$ cat config.mk
export PLATFORM = ihp-sg13g2
export DESIGN_NAME = decode_unit_flat
export DESIGN_NICKNAME = d
export VERILOG_FILES = /design/src/rtl/decode_unit_pkg.sv /design/src/rtl/decode_unit_if.sv /design/src/rtl/decode_unit_fields.sv /design/src/rtl/decode_unit.sv /design/src/flat_wrapper.sv
export SDC_FILE = /design/constraint.sdc
export NUM_CORES = 1
export LEC_CHECK = 0
export BUFFER_PORTS_ARGS = -buffer_cell sg13g2_buf_2
export CAP_MARGIN = 40
export CORE_UTILIZATION = 51
export CTS_BUF_LIST = sg13g2_buf_8
export DETAILED_ROUTE_END_ITERATION = 8
export PLACE_DENSITY_LB_ADDON = 0.08
export SYNTH_ARGS = -nofsm -noshare
export SYNTH_HDL_FRONTEND = slang
export SYNTH_SLANG_ARGS = --single-unit
$ cat constraint.sdc
create_clock -name clk -period 1.3 [get_ports clk]
set_clock_uncertainty 0.1 [all_clocks]
set_input_delay 0.26 -clock clk [delete_from_list [all_inputs] [get_ports clk]]
set_output_delay 0.26 -clock clk [all_outputs]
set_load 0.005 [all_outputs]
$ cat src/rtl/decode_unit_pkg.sv
// Shared processor definitions: opcodes, ALU operation codes and the decoded-entry record
// carried through the decode output buffer.
package processor_defines;

  localparam logic [6:0] OP_IMM = 7'h13;
  localparam logic [6:0] OP     = 7'h33;

  typedef enum logic [4:0] {
    ALU_NOP   = 5'd0,
    ALU_ADD   = 5'd1,
    ALU_SUB   = 5'd2,
    ALU_SLL   = 5'd3,
    ALU_SLT   = 5'd4,
    ALU_SLTU  = 5'd5,
    ALU_XOR   = 5'd6,
    ALU_SRL   = 5'd7,
    ALU_SRA   = 5'd8,
    ALU_OR    = 5'd9,
    ALU_AND   = 5'd10,
    ALU_ADDI  = 5'd11,
    ALU_SLTI  = 5'd12,
    ALU_SLTIU = 5'd13,
    ALU_XORI  = 5'd14,
    ALU_ORI   = 5'd15,
    ALU_ANDI  = 5'd16,
    ALU_SLLI  = 5'd17,
    ALU_SRLI  = 5'd18,
    ALU_SRAI  = 5'd19
  } alu_op_e;

  // imm is held at the widest legal XLEN; narrower datapaths use the low bits.
  typedef struct packed {
    logic [4:0]  rs1;
    logic [4:0]  rs2;
    logic [4:0]  rd;
    logic [63:0] imm;
    logic        use_imm;
    alu_op_e     alu_control;
    logic        illegal;
  } decode_entry_t;

endpackage

$ cat src/rtl/decode_unit_if.sv
// Instruction-in / decoded-fields-out handshake bundle for decode_unit.
interface decode_unit_if #(
  parameter int XLEN  = 32,
  parameter int DEPTH = 2
) ();

  logic                     in_valid;
  logic                     in_ready;
  logic [31:0]              instruction_code;
  logic                     flush;
  logic                     out_valid;
  logic                     out_ready;
  logic [4:0]               rs1;
  logic [4:0]               rs2;
  logic [4:0]               rd;
  logic [XLEN-1:0]          imm;
  logic                     use_imm;
  logic [4:0]               alu_control;
  logic                     illegal;
  logic [$clog2(DEPTH):0]   count;

  modport master (
    output in_valid, instruction_code, flush, out_ready,
    input  in_ready, out_valid, rs1, rs2, rd, imm, use_imm, alu_control, illegal, count
  );

  modport slave (
    input  in_valid, instruction_code, flush, out_ready,
    output in_ready, out_valid, rs1, rs2, rd, imm, use_imm, alu_control, illegal, count
  );

endinterface

$ cat src/rtl/decode_unit_fields.sv
// Combinational RV integer OP / OP-IMM decoder producing one buffer entry.
module decode_fields
  import processor_defines::*;
#(
  parameter int XLEN = 32
) (
  input  logic [31:0]   instruction_code,
  output decode_entry_t entry
);

  logic [6:0] opcode;
  logic [2:0] funct3;
  logic [6:0] funct7;
  logic       shift_logical;
  logic       shift_arith;
  logic       bad;

  assign opcode = instruction_code[6:0];
  assign funct3 = instruction_code[14:12];
  assign funct7 = instruction_code[31:25];

  // RV64 shift immediates carry a 6-bit shamt, so only imm[11:6] selects the shift kind.
  always_comb begin
    shift_logical = 1'b0;
    shift_arith   = 1'b0;
    if (XLEN == 64) begin
      shift_logical = (instruction_code[31:26] == 6'h00);
      shift_arith   = (instruction_code[31:26] == 6'h10);
    end else begin
      shift_logical = (instruction_code[31:25] == 7'h00);
      shift_arith   = (instruction_code[31:25] == 7'h20);
    end
  end

  always_comb begin
    entry             = '0;
    bad               = 1'b0;
    entry.rd          = instruction_code[11:7];
    entry.rs1         = instruction_code[19:15];
    entry.rs2         = instruction_code[24:20];
    entry.alu_control = ALU_NOP;
    case (opcode)
      OP_IMM: begin
        entry.imm     = {{52{instruction_code[31]}}, instruction_code[31:20]};
        entry.use_imm = 1'b1;
        case (funct3)
          3'b000:  entry.alu_control = ALU_ADDI;
          3'b010:  entry.alu_control = ALU_SLTI;
          3'b011:  entry.alu_control = ALU_SLTIU;
          3'b100:  entry.alu_control = ALU_XORI;
          3'b110:  entry.alu_control = ALU_ORI;
          3'b111:  entry.alu_control = ALU_ANDI;
          3'b001:  if (shift_logical) entry.alu_control = ALU_SLLI;
                   else bad = 1'b1;
          default: if (shift_logical) entry.alu_control = ALU_SRLI;
                   else if (shift_arith) entry.alu_control = ALU_SRAI;
                   else bad = 1'b1;
        endcase
      end
      OP: begin
        case ({funct7, funct3})
          {7'h00, 3'b000}: entry.alu_control = ALU_ADD;
          {7'h20, 3'b000}: entry.alu_control = ALU_SUB;
          {7'h00, 3'b001}: entry.alu_control = ALU_SLL;
          {7'h00, 3'b010}: entry.alu_control = ALU_SLT;
          {7'h00, 3'b011}: entry.alu_control = ALU_SLTU;
          {7'h00, 3'b100}: entry.alu_control = ALU_XOR;
          {7'h00, 3'b101}: entry.alu_control = ALU_SRL;
          {7'h20, 3'b101}: entry.alu_control = ALU_SRA;
          {7'h00, 3'b110}: entry.alu_control = ALU_OR;
          {7'h00, 3'b111}: entry.alu_control = ALU_AND;
          default:         bad = 1'b1;
        endcase
      end
      default: bad = 1'b1;
    endcase
    if (bad) begin
      entry.illegal     = 1'b1;
      entry.use_imm     = 1'b0;
      entry.alu_control = ALU_NOP;
    end
  end

endmodule

$ cat src/rtl/decode_unit.sv
// Decode stage: combinational decode feeding a DEPTH-entry circular output buffer.
module decode_unit
  import processor_defines::*;
#(
  parameter int XLEN  = 32,
  parameter int DEPTH = 2
) (
  input logic          clk,
  input logic          reset,
  decode_unit_if.slave bus
);

  localparam int PW = $clog2(DEPTH);
  localparam int CW = PW + 1;

  decode_entry_t dec_p0;
  decode_entry_t buf_p1 [DEPTH];
  logic [PW-1:0] wptr;
  logic [PW-1:0] rptr;
  logic [CW-1:0] cnt;
  logic          push;
  logic          pop;

  decode_fields #(.XLEN(XLEN)) u_fields (
    .instruction_code (bus.instruction_code),
    .entry            (dec_p0)
  );

  assign bus.in_ready  = (cnt != CW'(DEPTH));
  assign bus.out_valid = (cnt != '0);
  assign bus.count     = cnt;
  assign push          = bus.in_valid && bus.in_ready && !bus.flush;
  assign pop           = bus.out_valid && bus.out_ready && !bus.flush;

  // ---- stage p0 -> p1: buffer write; pointers wrap naturally at PW bits ----
  always_ff @(posedge clk) begin
    if (reset || bus.flush) begin
      wptr <= '0;
      rptr <= '0;
      cnt  <= '0;
    end else begin
      if (push) wptr <= wptr + PW'(1);
      if (pop)  rptr <= rptr + PW'(1);
      case ({push, pop})
        2'b10:   cnt <= cnt + CW'(1);
        2'b01:   cnt <= cnt - CW'(1);
        default: cnt <= cnt;
      endcase
    end
  end

  always_ff @(posedge clk) begin
    if (push) buf_p1[wptr] <= dec_p0;
  end

  // ---- stage p1 output: head entry, forced to zero when the buffer is empty ----
  always_comb begin
    bus.rs1         = '0;
    bus.rs2         = '0;
    bus.rd          = '0;
    bus.imm         = '0;
    bus.use_imm     = 1'b0;
    bus.alu_control = '0;
    bus.illegal     = 1'b0;
    if (bus.out_valid) begin
      bus.rs1         = buf_p1[rptr].rs1;
      bus.rs2         = buf_p1[rptr].rs2;
      bus.rd          = buf_p1[rptr].rd;
      bus.imm         = buf_p1[rptr].imm[XLEN-1:0];
      bus.use_imm     = buf_p1[rptr].use_imm;
      bus.alu_control = buf_p1[rptr].alu_control;
      bus.illegal     = buf_p1[rptr].illegal;
    end
  end

endmodule
$ cat src/flat_wrapper.sv
// flat-port wrapper written by rule: the top's interface ports become plain ports
module decode_unit_flat import processor_defines::*;
#(
  parameter int XLEN  = 32,
  parameter int DEPTH = 2
)
  (clk, reset, bus_in_valid, bus_instruction_code, bus_flush, bus_out_ready, bus_in_ready, bus_out_valid, bus_rs1, bus_rs2, bus_rd, bus_imm, bus_use_imm, bus_alu_control, bus_illegal, bus_count);
  decode_unit_if #(.XLEN(XLEN), .DEPTH(DEPTH)) bus_i ();
  input logic clk;
  input logic reset;
  input wire logic [$bits(bus_i.in_valid)-1:0] bus_in_valid;
  input wire logic [$bits(bus_i.instruction_code)-1:0] bus_instruction_code;
  input wire logic [$bits(bus_i.flush)-1:0] bus_flush;
  input wire logic [$bits(bus_i.out_ready)-1:0] bus_out_ready;
  output wire logic [$bits(bus_i.in_ready)-1:0] bus_in_ready;
  output wire logic [$bits(bus_i.out_valid)-1:0] bus_out_valid;
  output wire logic [$bits(bus_i.rs1)-1:0] bus_rs1;
  output wire logic [$bits(bus_i.rs2)-1:0] bus_rs2;
  output wire logic [$bits(bus_i.rd)-1:0] bus_rd;
  output wire logic [$bits(bus_i.imm)-1:0] bus_imm;
  output wire logic [$bits(bus_i.use_imm)-1:0] bus_use_imm;
  output wire logic [$bits(bus_i.alu_control)-1:0] bus_alu_control;
  output wire logic [$bits(bus_i.illegal)-1:0] bus_illegal;
  output wire logic [$bits(bus_i.count)-1:0] bus_count;
  assign bus_i.in_valid = bus_in_valid;
  assign bus_i.instruction_code = bus_instruction_code;
  assign bus_i.flush = bus_flush;
  assign bus_i.out_ready = bus_out_ready;
  assign bus_in_ready = bus_i.in_ready;
  assign bus_out_valid = bus_i.out_valid;
  assign bus_rs1 = bus_i.rs1;
  assign bus_rs2 = bus_i.rs2;
  assign bus_rd = bus_i.rd;
  assign bus_imm = bus_i.imm;
  assign bus_use_imm = bus_i.use_imm;
  assign bus_alu_control = bus_i.alu_control;
  assign bus_illegal = bus_i.illegal;
  assign bus_count = bus_i.count;
  decode_unit #(.XLEN(XLEN), .DEPTH(DEPTH)) u_core (.clk(clk), .reset(reset), .bus(bus_i));
endmodule
# After elaboration in Yosys (flattened, before gate mapping)
# Memories as Yosys holds them, arrays and structs flattened. A register that Yosys moved wholly into a read port is not among the register bits.
# Index checks and enable logic that the tools add are counted.
[word_totals]
reg_bits = 4
latch_bits = 0
rom_bits = 0
out_inout_bits = 58
word_cells = 68
n_memories = 1
ram_bits = 172
[op_classes]
div = 0
n_shift = 0
n_mux = 26
n_lt_le_gt_ge = 0
n_reduce_logical = 13
multipliers = 0
eq_ne = 21
n_bitwise = 0
add_sub_neg = 4
[memory_table]
columns = ["memory", "depth", "width", "rd", "rd_clocked_by_memory_dff", "write_ports", "line", "text"]
rows = [
  ["u_core.buf_p1", 2, 86, 1, 1, 1, "decode_unit.sv:17", "decode_entry_t buf_p1 [DEPTH];"],
]
[op_table]
columns = ["op", "count"]
rows = [
  ["two-way mux 65 bit", 1],
  ["equality test 10 x 3 -> 1 bit (second input constant)", 4],
  ["case mux 4 bit (10 select lines)", 1],
  ["two-way mux 5 bit", 7],
  ["case mux 5 bit (7 select lines)", 1],
  ["two-way mux 32 bit", 1],
  ["equality test 10 x 2 -> 1 bit (second input constant)", 2],
  ["equality test 10 x 9 -> 1 bit (second input constant)", 2],
  ["equality test 7 x 6 -> 1 bit (second input constant)", 2],
  ["equality test 10 x 1 -> 1 bit (second input constant)", 1],
  ["logical NOT 10 bit", 1],
  ["two-way mux 1 bit", 10],
  ["case mux 5 bit (2 select lines)", 1],
  ["OR reduction 10 bit", 1],
  ["equality test 3 bit (second input constant)", 3],
  ["equality test 7 x 5 -> 1 bit (second input constant)", 1],
  ["logical NOT 7 bit", 1],
  ["two-way mux 7 bit", 1],
  ["equality test 3 x 2 -> 1 bit (second input constant)", 2],
  ["OR reduction 6 bit", 1],
  ["logical AND 1 bit", 4],
  ["case mux 1 bit (2 select lines)", 2],
  ["case mux 2 bit (2 select lines)", 1],
  ["nonzero test 2 bit", 2],
  ["10 further kinds", 11],
]

# Depth between registers and ports, before layout
# Gate-level depths: netlist of the first run.
[logic_depth]
ltp_word = 6
ltp_mapped = 7

# By module
# From an unflattened synthesis of the first run, not the netlist that was laid out.
[hier_totals]
cells_unflattened = 581
hier_area_um2 = 10949.8
[by_module_without_submodules]
columns = ["module", "n_inst", "cells_per_inst", "area_per_inst_um2"]
rows = [
  ["decode_unit", 1, 444, 9750.6],
  ["decode_fields", 1, 137, 1199.2],
]

# Worst setup path after synthesis of the first run
# OpenSTA, ideal clock, no wires.
[synth_path]
kind = "reg2out"
startpoint = "register u_core.cnt[0] (netlist: u_core.bus.count[0])"
endpoint = "output bus_imm[12]"
n_path_buf = 2
t_arrival_ns = 1.008
path_slack_ns = -0.068
stages_incl_launch_ff = 5
path_cell_list = "dfrbpq_1 nor2_1 buf_1 a21oi_1 buf_1"
[synth_via]
elab_chain_len = 2
[synth_lines]
columns = ["element", "line", "text"]
rows = [
  ["start: declaration", "decode_unit.sv:20", "logic [CW-1:0] cnt;"],
  ["start signal: assignment", "decode_unit.sv:45", "2'b10: cnt <= cnt + CW'(1);"],
  ["start signal: assignment", "decode_unit.sv:46", "2'b01: cnt <= cnt - CW'(1);"],
  ["start signal: assignment", "decode_unit.sv:47", "default: cnt <= cnt;"],
  ["nonzero test 2 bit", "decode_unit.sv:30", "assign bus.out_valid = (cnt != '0);"],
  ["two-way mux 32 bit", "decode_unit.sv:65", "if (bus.out_valid) begin"],
  ["end: declaration", "flat_wrapper.sv:20", "output wire logic [$bits(bus_i.imm)-1:0] bus_imm;"],
]
# No other way between the ends.

==> metrics.md, run 1 <==
| Metric | Value |
|---|---|
| Cells on worst reg2reg path | `7` |
| Pre-CTS setup slack | `-0.0548 ns` |
| Setup ws final | `-0.0308 ns` |
| Fin crit share | `102%` |
| Mux cell area share after synthesis | `8.32%` |
| Clock network power share | `28.6%` |
| Cell area after placement | `0.00855 mm^2` |
| Width of the die | `152 um` |
| XOR/XNOR share of the synthesized area | `0.832%` |
| Max-fanout violation count | `1` |
| Total track usage | `8.07%` |
| Maximum VDD drop | `12.7 mV` |
| Area Growth Syn to Fin | `40.1%` |
| Prevailing post-synth register cell | `dfrbpq_1` |
| Clk buf depth | `2` |
| First-pass GRT wire length | `21.4 mm` |
| CP startpoint kind | `flop` |
| Clock latency on the worst-skew pair | `0.22 ns` |
| Port Buffers | `94` |
| Pre-antenna DRT Iters | `4` |
| CTS tree | `done` |
| # Taps | `0` |
| CTS H-tree lvls | `4` |
| Crit-path cells | `nand2b_1 > a21oi_2 > buf_2 > buf_8 > buf_8` |
| Die span in y | `152 um` |
| Total CTS buffers | `17` |
| CP delay by family, top | `buffers and inverters` |
| Remaining antenna violation count after routing | `0` |
| Compound-Gate Fraction of Synth Area | `12.2%` |
| Tmin final | `1.33 ns` |
| Nets | `674` |
| Buf/Inv on CP | `3` |
| P per Cell Area | `561 mW/mm^2` |
| Violated checks | `max-fanout violations, negative setup slack` |
| Yosys reg bits | `73` |
| Logic pwr share | `9.0%` |
| Sink Count | `73` |
| Wirelength per Cell | `21.7 um` |
| Mean Syn Cell Area | `16.4 um^2` |
| # diodes | `0` |
| Synth warnings | `1` |
| Top-count cell post-synth | `nand2_1` |
| Synth area leaders | `dfrbpq_1 (51%), mux2_1 (8.3%), nand2_1 (7.9%)` |
| Share of cells above drive strength 1 | `31.5%` |
| Grt ovf | `0` |
| Synth top cells by count | `nand2_1 (76), dfrbpq_1 (73), o21ai_1 (45)` |
| Max-cap violations | `0` |
| Net Sw Frac | `16.4%` |
| Psw | `0.900 mW` |
| Internal | `4.58 mW` |
| Post-synth top area share | `51.2%` |
| Final hold vios | `0` |
| Setup CP Type | `flop to primary output` |
| DRT iter0 DRCs | `247` |
| Final wirelength | `13.9 mm` |
| Setup slack, reg-to-reg | `0.10 ns` |
| RSZ-0062 raised after global routing | `yes` |
| Final Max Tran Viols | `0` |
| Critical Path Slowest Stage Cell | `dfrbpq_2` |
| CP endpoint kind | `primary output` |
| CP max FO | `7` |
| CP arrival | `0.97 ns` |
| Core ar. | `0.0132 mm^2` |
| Via count | `3352` |
| Launch point of the worst reg-to-reg path | `u_core.bus.count[1]` |
| Largest family of logic cells by synthesized area | `simple AND/OR/NAND/NOR gates` |
| Critical Path RT | `0.94 ns` |
| Power after layout | `5.48 mW` |
| Max-slew headroom | `92.5%` |
| Hold path endpoint | `u_core.buf_p1[0][84]` |
| Dpl hpwl | `10.7 mm` |
| Pin count of the biggest net entering global routing | `17` |
| Status | `complete, but fails checks` |
| GPL Wtd Cong | `0.570` |
| Simple-Gate Fraction of Synth Area | `19.9%` |
| Most frequent CP cell | `buf_8` |
| Synth area leader | `dfrbpq_1` |
| Initial antenna violation count | `0` |
| CP peak stage delay | `0.22 ns` |
| Post-synthesis sequential area ratio | `51.2%` |
| Root Driver | `buf_8` |
| Worst-path clk slew | `0.03 ns` |
| Worst hold start | `bus_instruction_code[18]` |
| Synthesized area | `0.00698 mm^2` |
| Via density | `5.22` |
| Placed cells | `605` |
| Die area | `0.0231 mm^2` |
| Cell count after synthesis | `426` |
| Pleak | `291 nW` |
| IO Count | `95` |
| Post-synthesis cell type count | `27` |
| Final instance area | `0.00977 mm^2` |
| Pin slew with the least headroom to its limit | `0.189 ns` |
| Finished Layout Cells | `642` |
| DRC | `0` |
| Final-report setup violation count | `22` |
| Max Freq | `751 MHz` |
| Worst hold path type | `primary input to flop` |
| Number of global-route vias before repair | `3377` |
| Seq pwr share | `62.4%` |
| Hold depth | `2` |
| Starting density of the core | `52.8%` |
| Worst r2r dst | `u_core.buf_p1[0][79]` |
| Site row count | `30` |
worst register-to-register path, stage by stage, from the launching register on:
cell and delay [ns]:
dfrbpq_2 0.18, buf_2 0.09, nor2b_2 0.10, nor3_2 0.09
nand2b_1 0.13, buf_4 0.13, buf_4 0.10, mux2_1 0.14
timing repair:
item,4_1_cts,5_1_grt
setup buffers,4,10
setup endpoints to repair,55,76
gates resized for setup,28,59
hold buffers,0,0
pin swaps,8,13
power groups by stage:
stage,Clock [mW],Sequential (mW),Combinational [mW]
after floorplan,0,3.42,0.285
after global placement,0,3.44,0.421
after detailed placement,0,3.45,0.430
after CTS,1.60,3.42,0.448
after global routing,1.70,3.44,0.546
final,1.57,3.42,0.495
state kept, by name, summed over array words and instances (netlist names), named ones only:
name / cells
u_core.buf_p1: 68
u_core.rptr: 1
u_core.wptr: 1
u_core.bus.count: 2
per-layer routing:
metal   wire (um)  track usage [%]
Metal5          0                0
Metal4        471           0.0982
Metal3       6130             12.8
Metal2       7340             20.3
cell type report:
cell class | instances | area [um^2]
clock inverters | 7 | 38.1
flip-flops and latches | 73 | 3580
clock buffers | 17 | 401
repair buffers | 168 | 2150
tie cells | 73 | 530
fillers | 616 | 3450
inverters | 10 | 56.2
multi-input cells | 294 | 3010
worst max path at each step:
stage | from | endpoint | cells after the start
floorplan | u_core.bus.count[0] | bus_imm[12] | 4
global placement | u_core.bus.count[1] | bus_imm[3] | 5
global route | flop | bus_imm[29] | 5
CTS | flop | bus_rs2[2] | 6
finish | flop | bus_imm[12] | 5
detailed placement | bus_instruction_code[0] | u_core.buf_p1[1][5] | 6
layout by cell type, fill, tap and decap left out, types with 6 or more instances in the layout:
cell,count
buf_4,13
nand2b_1,37
buf_8,44
dfrbpq_1,70
mux2_1,32
a21oi_1,21
buf_2,94
nand2_1,72
a22oi_1,6
buf_1,28
nor2_1,11
nor2b_1,9
o21ai_1,45
nand2_2,15
a21oi_2,19
tiehi,73
and2_1,7
buf_16,6
inv_1,16
logic make-up (layout without fill, tap and decap cells):
| kind of cell | count (synthesis) | count (layout) |
|---|---|---|
| mux | 32 | 32 |
| simple gates | 166 | 166 |
| other cells | 1 | 73 |
| flops | 73 | 73 |
| xor+xnor | 4 | 4 |
| buf+inv | 58 | 202 |
| compound gates | 92 | 92 |
stage by stage:
step	util (%)	hold slack, ns	setup TNS, ns
global route	73.9	0.103	-3.36
detailed placement	64.7	0.176	-0.707
finish	73.9	0.134	-0.424
floorplan	-	0.162	0
global placement	64.7	0.172	-0.191
CTS	69.8	0.116	-0.976
Power figures use the tool's default switching activity.
==> run 2, diff against run 1 <==
--- a/config.mk
+++ b/config.mk
@@ -5,6 +5,7 @@
 export SDC_FILE = /design/constraint.sdc
 export NUM_CORES = 1
 export LEC_CHECK = 0
+export ABC_AREA = 1
 export BUFFER_PORTS_ARGS = -buffer_cell sg13g2_buf_2
 export CAP_MARGIN = 40
 export CORE_UTILIZATION = 51
==> metrics.md, run 2 <==
| Metric | Value |
|---|---|
| CP arrival | `0.99 ns (+0.02 ns)` |
| Share of cells above drive strength 1 | `27.8% (-3.7 points)` |
| Width of the die | `154 um (+1.0%)` |
| Synth area leader | `dfrbpq_1` |
| Most frequent cells in the layout | `buf_2 (97), tiehi (73), nand2_1 (71), dfrbpq_1 (71), o21ai_1 (61)` |
| Worst hold path type | `primary input to flop` |
| Max Freq | `741 MHz (-1.4%)` |
| Pre-antenna DRT Iters | `4 (unchanged)` |
| Top-count cell post-synth | `dfrbpq_1` |
| Nets | `741 (+9.9%)` |
| Synth area leaders | `dfrbpq_1 (50%), a21oi_1 (8.4%), o21ai_1 (7.7%)` |
| Grt ovf | `0 (unchanged)` |
| Cell area after placement | `0.00880 mm^2 (+2.8%)` |
| # diodes | `0 (unchanged)` |
| Final-report setup violation count | `34 (+55%)` |
| Prevailing post-synth register cell | `dfrbpq_1` |
| Tmin final | `1.35 ns (+0.0185 ns)` |
| Final wirelength | `14.8 mm (+6.4%)` |
| # Taps | `0 (unchanged)` |
| Violated checks | `max-fanout violations, negative setup slack` |
| Starting density of the core | `53.5% (+0.73 points)` |
| CP startpoint kind | `flop` |
| P per Cell Area | `588 mW/mm^2 (+4.7%)` |
| Core ar. | `0.0134 mm^2 (+1.2%)` |
| Port Buffers | `94 (unchanged)` |
| Synth top cells by count | `dfrbpq_1 (73), nand2_1 (72), a21oi_1 (66)` |
| Worst-path clk slew | `0.03 ns (about the same)` |
| Post-synthesis sequential area ratio | `49.9% (-1.3 points)` |
| Total CTS buffers | `17 (unchanged)` |
| Setup TNS Final | `-0.832 ns (-0.408 ns)` |
| Via density | `5.04 (-3.5%)` |
| Root Driver | `buf_8` |
| Finished Layout Cells | `709 (+10%)` |
| Commonest non-fill, non-tap cell in the layout | `buf_2` |
| Status | `complete, but fails checks` |
| Pre-CTS setup slack | `-0.0220 ns (+0.0328 ns)` |
| Pleak | `292 nW (+0.52%)` |
| Max-fanout violation count | `1 (unchanged)` |
| CP peak stage delay | `0.19 ns (-0.03 ns)` |
| Fin crit share | `104% (+1.4 points)` |
| Critical Path RT | `0.94 ns (about the same)` |
| Mean Syn Cell Area | `14.8 um^2 (-9.5%)` |
| Remaining antenna violation count after routing | `0 (unchanged)` |
| Clk buf depth | `2 (unchanged)` |
| CTS tree | `done` |
| Die area | `0.0236 mm^2 (+2.0%)` |
| RSZ-0062 raised after global routing | `yes` |
| IO Count | `95 (unchanged)` |
| Cell count after synthesis | `483 (+13%)` |
| Max reg flops | `68 (unchanged)` |
| Crit-path cells | `inv_4 > nand2_2 > buf_8 > buf_16 > buf_16 > o21ai_1 > a21oi_1 > buf_2` |
| GPL Wtd Cong | `0.543 (-4.7%)` |
| Critical Path Slowest Stage Cell | `dfrbpq_2` |
| Initial antenna violation count | `0 (unchanged)` |
| Total track usage | `8.46% (+0.39 points)` |
| DRT iter0 DRCs | `156 (-37%)` |
| Power after layout | `5.87 mW (+7.1%)` |
| Post-synth top area share | `49.9% (-1.3 points)` |
| Most frequent CP cell | `buf_16` |
| Pin slew with the least headroom to its limit | `0.199 ns (+0.0101 ns)` |
| CP endpoint kind | `primary output` |
| Post-synthesis cell type count | `24 (-11%)` |
| Final instance area | `0.00999 mm^2 (+2.2%)` |
| Die span in y | `154 um (+1.0%)` |
| Sink Count | `73 (unchanged)` |
| Placed cells | `665 (+9.9%)` |
| Setup ws final | `-0.0494 ns (-0.0185 ns)` |
| DRC | `0 (unchanged)` |
| Wirelength per Cell | `20.9 um (-3.7%)` |
| Pin count of the biggest net entering global routing | `17 (unchanged)` |
| Final hold vios | `0 (unchanged)` |
| First-pass GRT wire length | `23.0 mm (+7.5%)` |
| Synthesized area | `0.00716 mm^2 (+2.6%)` |
| Via count | `3573 (+6.6%)` |
| Number of global-route vias before repair | `3717 (+10%)` |
| Area Growth Syn to Fin | `39.5%` |
| Dpl hpwl | `11.4 mm (+7.1%)` |
| Max-cap violations | `0 (unchanged)` |
| Final Max Tran Viols | `0 (unchanged)` |
| Max-slew headroom | `92.1% (-0.40 points)` |
| Synth warnings | `1 (unchanged)` |
| Yosys reg bits | `73 (unchanged)` |
| CTS H-tree lvls | `4 (unchanged)` |
| Largest Register | `u_core.buf_p1` |
| Site row count | `30 (unchanged)` |
| Maximum VDD drop | `13.3 mV (+4.1%)` |
| CP max FO | `8 (+1)` |
| Clock latency on the worst-skew pair | `0.22 ns (about the same)` |
| Setup CP Type | `flop to primary output` |
==> run 2: per-layer routing <==
metal   GRT usage, %  vias up  wire length [um]
Metal5             0        -                 0
Metal4        0.0968        0               481
Metal3          12.6       72              6070
Metal2          22.3     1529              8280
Metal1             -     1972                 -
==> run 2: path summary, 6_finish.rpt <==
check | from | end | slack, ns | depth (start not counted)
max | u_core.bus.count[0] | bus_rs2[1] | -0.05 | 8
min | bus_instruction_code[18] | u_core.buf_p1[0][84] | 0.11 | 3
max reg2reg | u_core.bus.count[0] | u_core.buf_p1[0][73] | 0.01 | 10
min reg2reg | u_core.buf_p1[0][2] | u_core.buf_p1[0][2] | 0.19 | 2
==> run 2: what timing repair did <==
item / 4_1_cts / 5_1_grt
gates resized for setup: 39 / 25
pin swaps: 4 / 4
setup endpoints to repair: 55 / 75
setup buffers: 7 / 15
hold buffers: 0 / 0
==> run 2: area by class of cell <==
cell class	instances	area, um^2
Timing Repair Buffer	173	2230
Sequential cell	73	3580
Inverter	56	323
Fill cell	612	3400
Tie cell	73	530
Clock inverter	7	38.1
Clock buffer	17	401
Multi-Input combinational cell	310	2890
==> run 2: cells by family (layout without fill, tap and decap cells) <==
family                 Yosys count  count (layout)  synth area share [%]
buffers and inverters           99             253                  10.4
multiplexers                    17              17                  4.31
XOR/XNOR                         1               1                 0.203
AND/OR/NAND/NOR                163             163                  18.6
other                            1              73                 0.101
flip-flops                      73              73                  49.9
AO/OA/AOI/OAI                  129             129                  16.5
==> run 2: stage by stage <==
stage | hold WS, ns | util [%]
floorplan | 0.171 | -
global placement | 0.186 | 65.7
detailed placement | 0.188 | 65.7
CTS | 0.0920 | 72.5
global route | 0.0968 | 74.6
finish | 0.109 | 74.6
==> run 2: worst max-delay path: cells and delay by family, from the launching register on <==
kind | cells | cell delay, ns
AND/OR/NAND/NOR | 1 | 0.05
AO/OA/AOI/OAI | 2 | 0.14
buffers and inverters | 5 | 0.38
flip-flops | 1 | 0.19
==> run 2: power by group <==
group	total (mW)	switching (mW)	internal (mW)
sequential	3.63	0.123	3.51
clock	1.57	0.608	0.966
combinational	0.661	0.318	0.343
total	5.87	1.05	4.82
==> run 3, diff against run 2 <==
--- a/config.mk
+++ b/config.mk
@@ -8,7 +8,7 @@
 export ABC_AREA = 1
 export BUFFER_PORTS_ARGS = -buffer_cell sg13g2_buf_2
 export CAP_MARGIN = 40
-export CORE_UTILIZATION = 51
+export CORE_UTILIZATION = 56
 export CTS_BUF_LIST = sg13g2_buf_8
 export DETAILED_ROUTE_END_ITERATION = 8
 export PLACE_DENSITY_LB_ADDON = 0.08
==> constraint.sdc (replaced) <==
create_clock -name clk -period 1.28 [get_ports clk]
set_clock_uncertainty 0.1 [all_clocks]
set_input_delay 0.256 -clock clk [delete_from_list [all_inputs] [get_ports clk]]
set_output_delay 0.256 -clock clk [all_outputs]
set_load 0.005 [all_outputs]
==> metrics.md, run 3 (synthesized netlist as in run 2, its figures left out) <==
| Metric | Value |
|---|---|
| Final Max Tran Viols | `0 (unchanged)` |
| Fin crit share | `105%` |
| Clk buf depth | `2 (unchanged)` |
| Via count | `3586 (+0.36%)` |
| P per Cell Area | `612 mW/mm^2 (+4.1%)` |
| # diodes | `0 (unchanged)` |
| Final-report setup violation count | `37 (+8.8%)` |
| CP startpoint kind | `flop` |
| Wirelength per Cell | `20.5 um (-1.9%)` |
| DRT iter0 DRCs | `199 (+28%)` |
| Largest Register | `u_core.buf_p1` |
| Max-slew headroom | `92.9% (+0.81 points)` |
| Violated checks | `max-fanout violations, negative setup slack` |
| Total track usage | `9.17% (+0.70 points)` |
| Pre-antenna DRT Iters | `5 (+1)` |
| Width of the die | `148 um (-3.5%)` |
| Post-Route Utilization | `78.3% (+3.7 points)` |
| Remaining antenna violation count after routing | `0 (unchanged)` |
| Area Growth Syn to Fin | `35.2%` |
| CTS tree | `done` |
| Max reg flops | `68 (unchanged)` |
| Cell area after placement | `0.00870 mm^2 (-1.1%)` |
| Clock latency on the worst-skew pair | `0.22 ns (about the same)` |
| RSZ-0062 raised after global routing | `yes` |
| Worst hold path type | `primary input to flop` |
| CP endpoint kind | `primary output` |
| Finished Layout Cells | `701 (-1.1%)` |
| Placed cells | `663 (-0.30%)` |
| Sink Count | `73 (unchanged)` |
| Nets | `733 (-1.1%)` |
| Max-cap violations | `0 (unchanged)` |
| Maximum VDD drop | `10.6 mV (-20%)` |
| Final instance area | `0.00968 mm^2 (-3.1%)` |
| Final wirelength | `14.4 mm (-3.0%)` |
| Pre-CTS setup slack | `-0.00152 ns (+0.0205 ns)` |
| Grt ovf | `0 (unchanged)` |
| CP max FO | `6 (-2)` |
| Crit-path cells | `inv_4 > nand2_2 > buf_8 > o21ai_1 > a21oi_2 > buf_2 > buf_8 > buf_2` |
| Share of cells above drive strength 1 | `27.7% (-0.11 points)` |
| Pin slew with the least headroom to its limit | `0.179 ns (-0.0203 ns)` |
| CTS H-tree lvls | `4 (unchanged)` |
| GPL Wtd Cong | `0.530 (-2.4%)` |
| Most frequent cells in the layout | `buf_2 (101), tiehi (73), nand2_1 (71), dfrbpq_1 (70), o21ai_1 (61)` |
| IO Count | `95 (unchanged)` |
| Status | `complete, but fails checks` |
| CP peak stage delay | `0.20 ns (about the same)` |
| Port Buffers | `94 (unchanged)` |
| Critical Path RT | `0.92 ns (-0.02 ns)` |
| Core ar. | `0.0124 mm^2 (-7.7%)` |
| CP delay by family, top | `buffers and inverters` |
| Worst-path clk slew | `0.03 ns (about the same)` |
| # Taps | `0 (unchanged)` |
| Die area | `0.0219 mm^2 (-6.9%)` |
| Setup TNS Final | `-1.15 ns (-0.321 ns)` |
| Final hold vios | `0 (unchanged)` |
| Dpl hpwl | `11.1 mm (-2.5%)` |
| Post-cts hold buffer count | `0 (unchanged)` |
| Setup ws final | `-0.0610 ns (-0.0116 ns)` |
| Critical Path Slowest Stage Cell | `dfrbpq_2` |
| First-pass GRT wire length | `23.0 mm (about the same)` |
| Pleak | `243 nW (-17%)` |
| Initial antenna violation count | `0 (unchanged)` |
| Root Driver | `buf_8` |
| Tmin final | `1.34 ns` |
| Site row count | `29 (-3.3%)` |
| Starting density of the core | `57.9% (+4.4 points)` |
| Number of global-route vias before repair | `3789 (+1.9%)` |
| Max Freq | `746 MHz` |
| Setup CP Type | `flop to primary output` |
| Via density | `5.12 (+1.5%)` |
| Die span in y | `148 um (-3.5%)` |
| Pin count of the biggest net entering global routing | `17 (unchanged)` |
| Commonest non-fill, non-tap cell in the layout | `buf_2` |
| Max-fanout violation count | `1 (unchanged)` |
| DRC | `0 (unchanged)` |
| Total CTS buffers | `17 (unchanged)` |
| Buf/Inv on CP | `5 (unchanged)` |
| CP arrival | `0.98 ns (about the same)` |
## run 3: through the flow
stage | total power, mW | hold WS, ns
2_1_floorplan | 4.03 | 0.171
3_3_place_gp | 4.23 | 0.184
3_5_place_dp | 4.26 | 0.184
4_1_cts | 5.90 | 0.0963
5_1_grt | 6.16 | 0.0886
6_report | 5.92 | 0.107
## run 3: worst paths after layout
check | from | endpoint | slack (ns) | depth (start not counted)
worst max-delay path | u_core.bus.count[0] | bus_imm[27] | -0.06 | 8
worst min-delay path | bus_instruction_code[18] | u_core.buf_p1[0][84] | 0.11 | 3
worst max register to register | u_core.bus.count[0] | u_core.buf_p1[1][73] | 0.07 | 8
worst min register to register | u_core.buf_p1[0][2] | u_core.buf_p1[0][2] | 0.19 | 2
## run 3: timing repair
item,CTS,global route
pin swaps,1,3
setup endpoints to repair,55,92
resized for setup,29,33
setup buffers,8,8
## run 3: final cells by class
| type | instances | area (um^2) |
|---|---|---|
| Inverter | 56 | 321 |
| Clock buffer | 17 | 401 |
| Sequential cell | 73 | 3580 |
| Multi-Input combinational cell | 310 | 2890 |
| Clock inverter | 7 | 38.1 |
| Tie cell | 73 | 530 |
| Fill cell | 534 | 2680 |
| Timing Repair Buffer | 165 | 1920 |
## run 3: where the power goes
part           total (mW)  internal (mW)  switching [mW]
Sequential           3.69           3.57           0.119
Clock                1.60          0.981           0.620
Combinational       0.635          0.321           0.314
## run 3: worst register-to-register path, stage delays in order, from the launching register on
cell	delay (ns)
dfrbpq_2	0.20
inv_4	0.03
buf_1	0.08
a21oi_2	0.09
nand2_2	0.10
nor2_2	0.12
buf_8	0.11
buf_2	0.11
mux2_1	0.17
## run 3: per-layer routing
| metal | up-vias | track usage, % | wire [um] |
|---|---|---|---|
| Metal1 | 1962 | - | - |
| Metal4 | 0 | 0.0210 | 315 |
| Metal5 | - | 0 | 0 |
| Metal3 | 62 | 14.2 | 6140 |
| Metal2 | 1562 | 23.5 | 7930 |
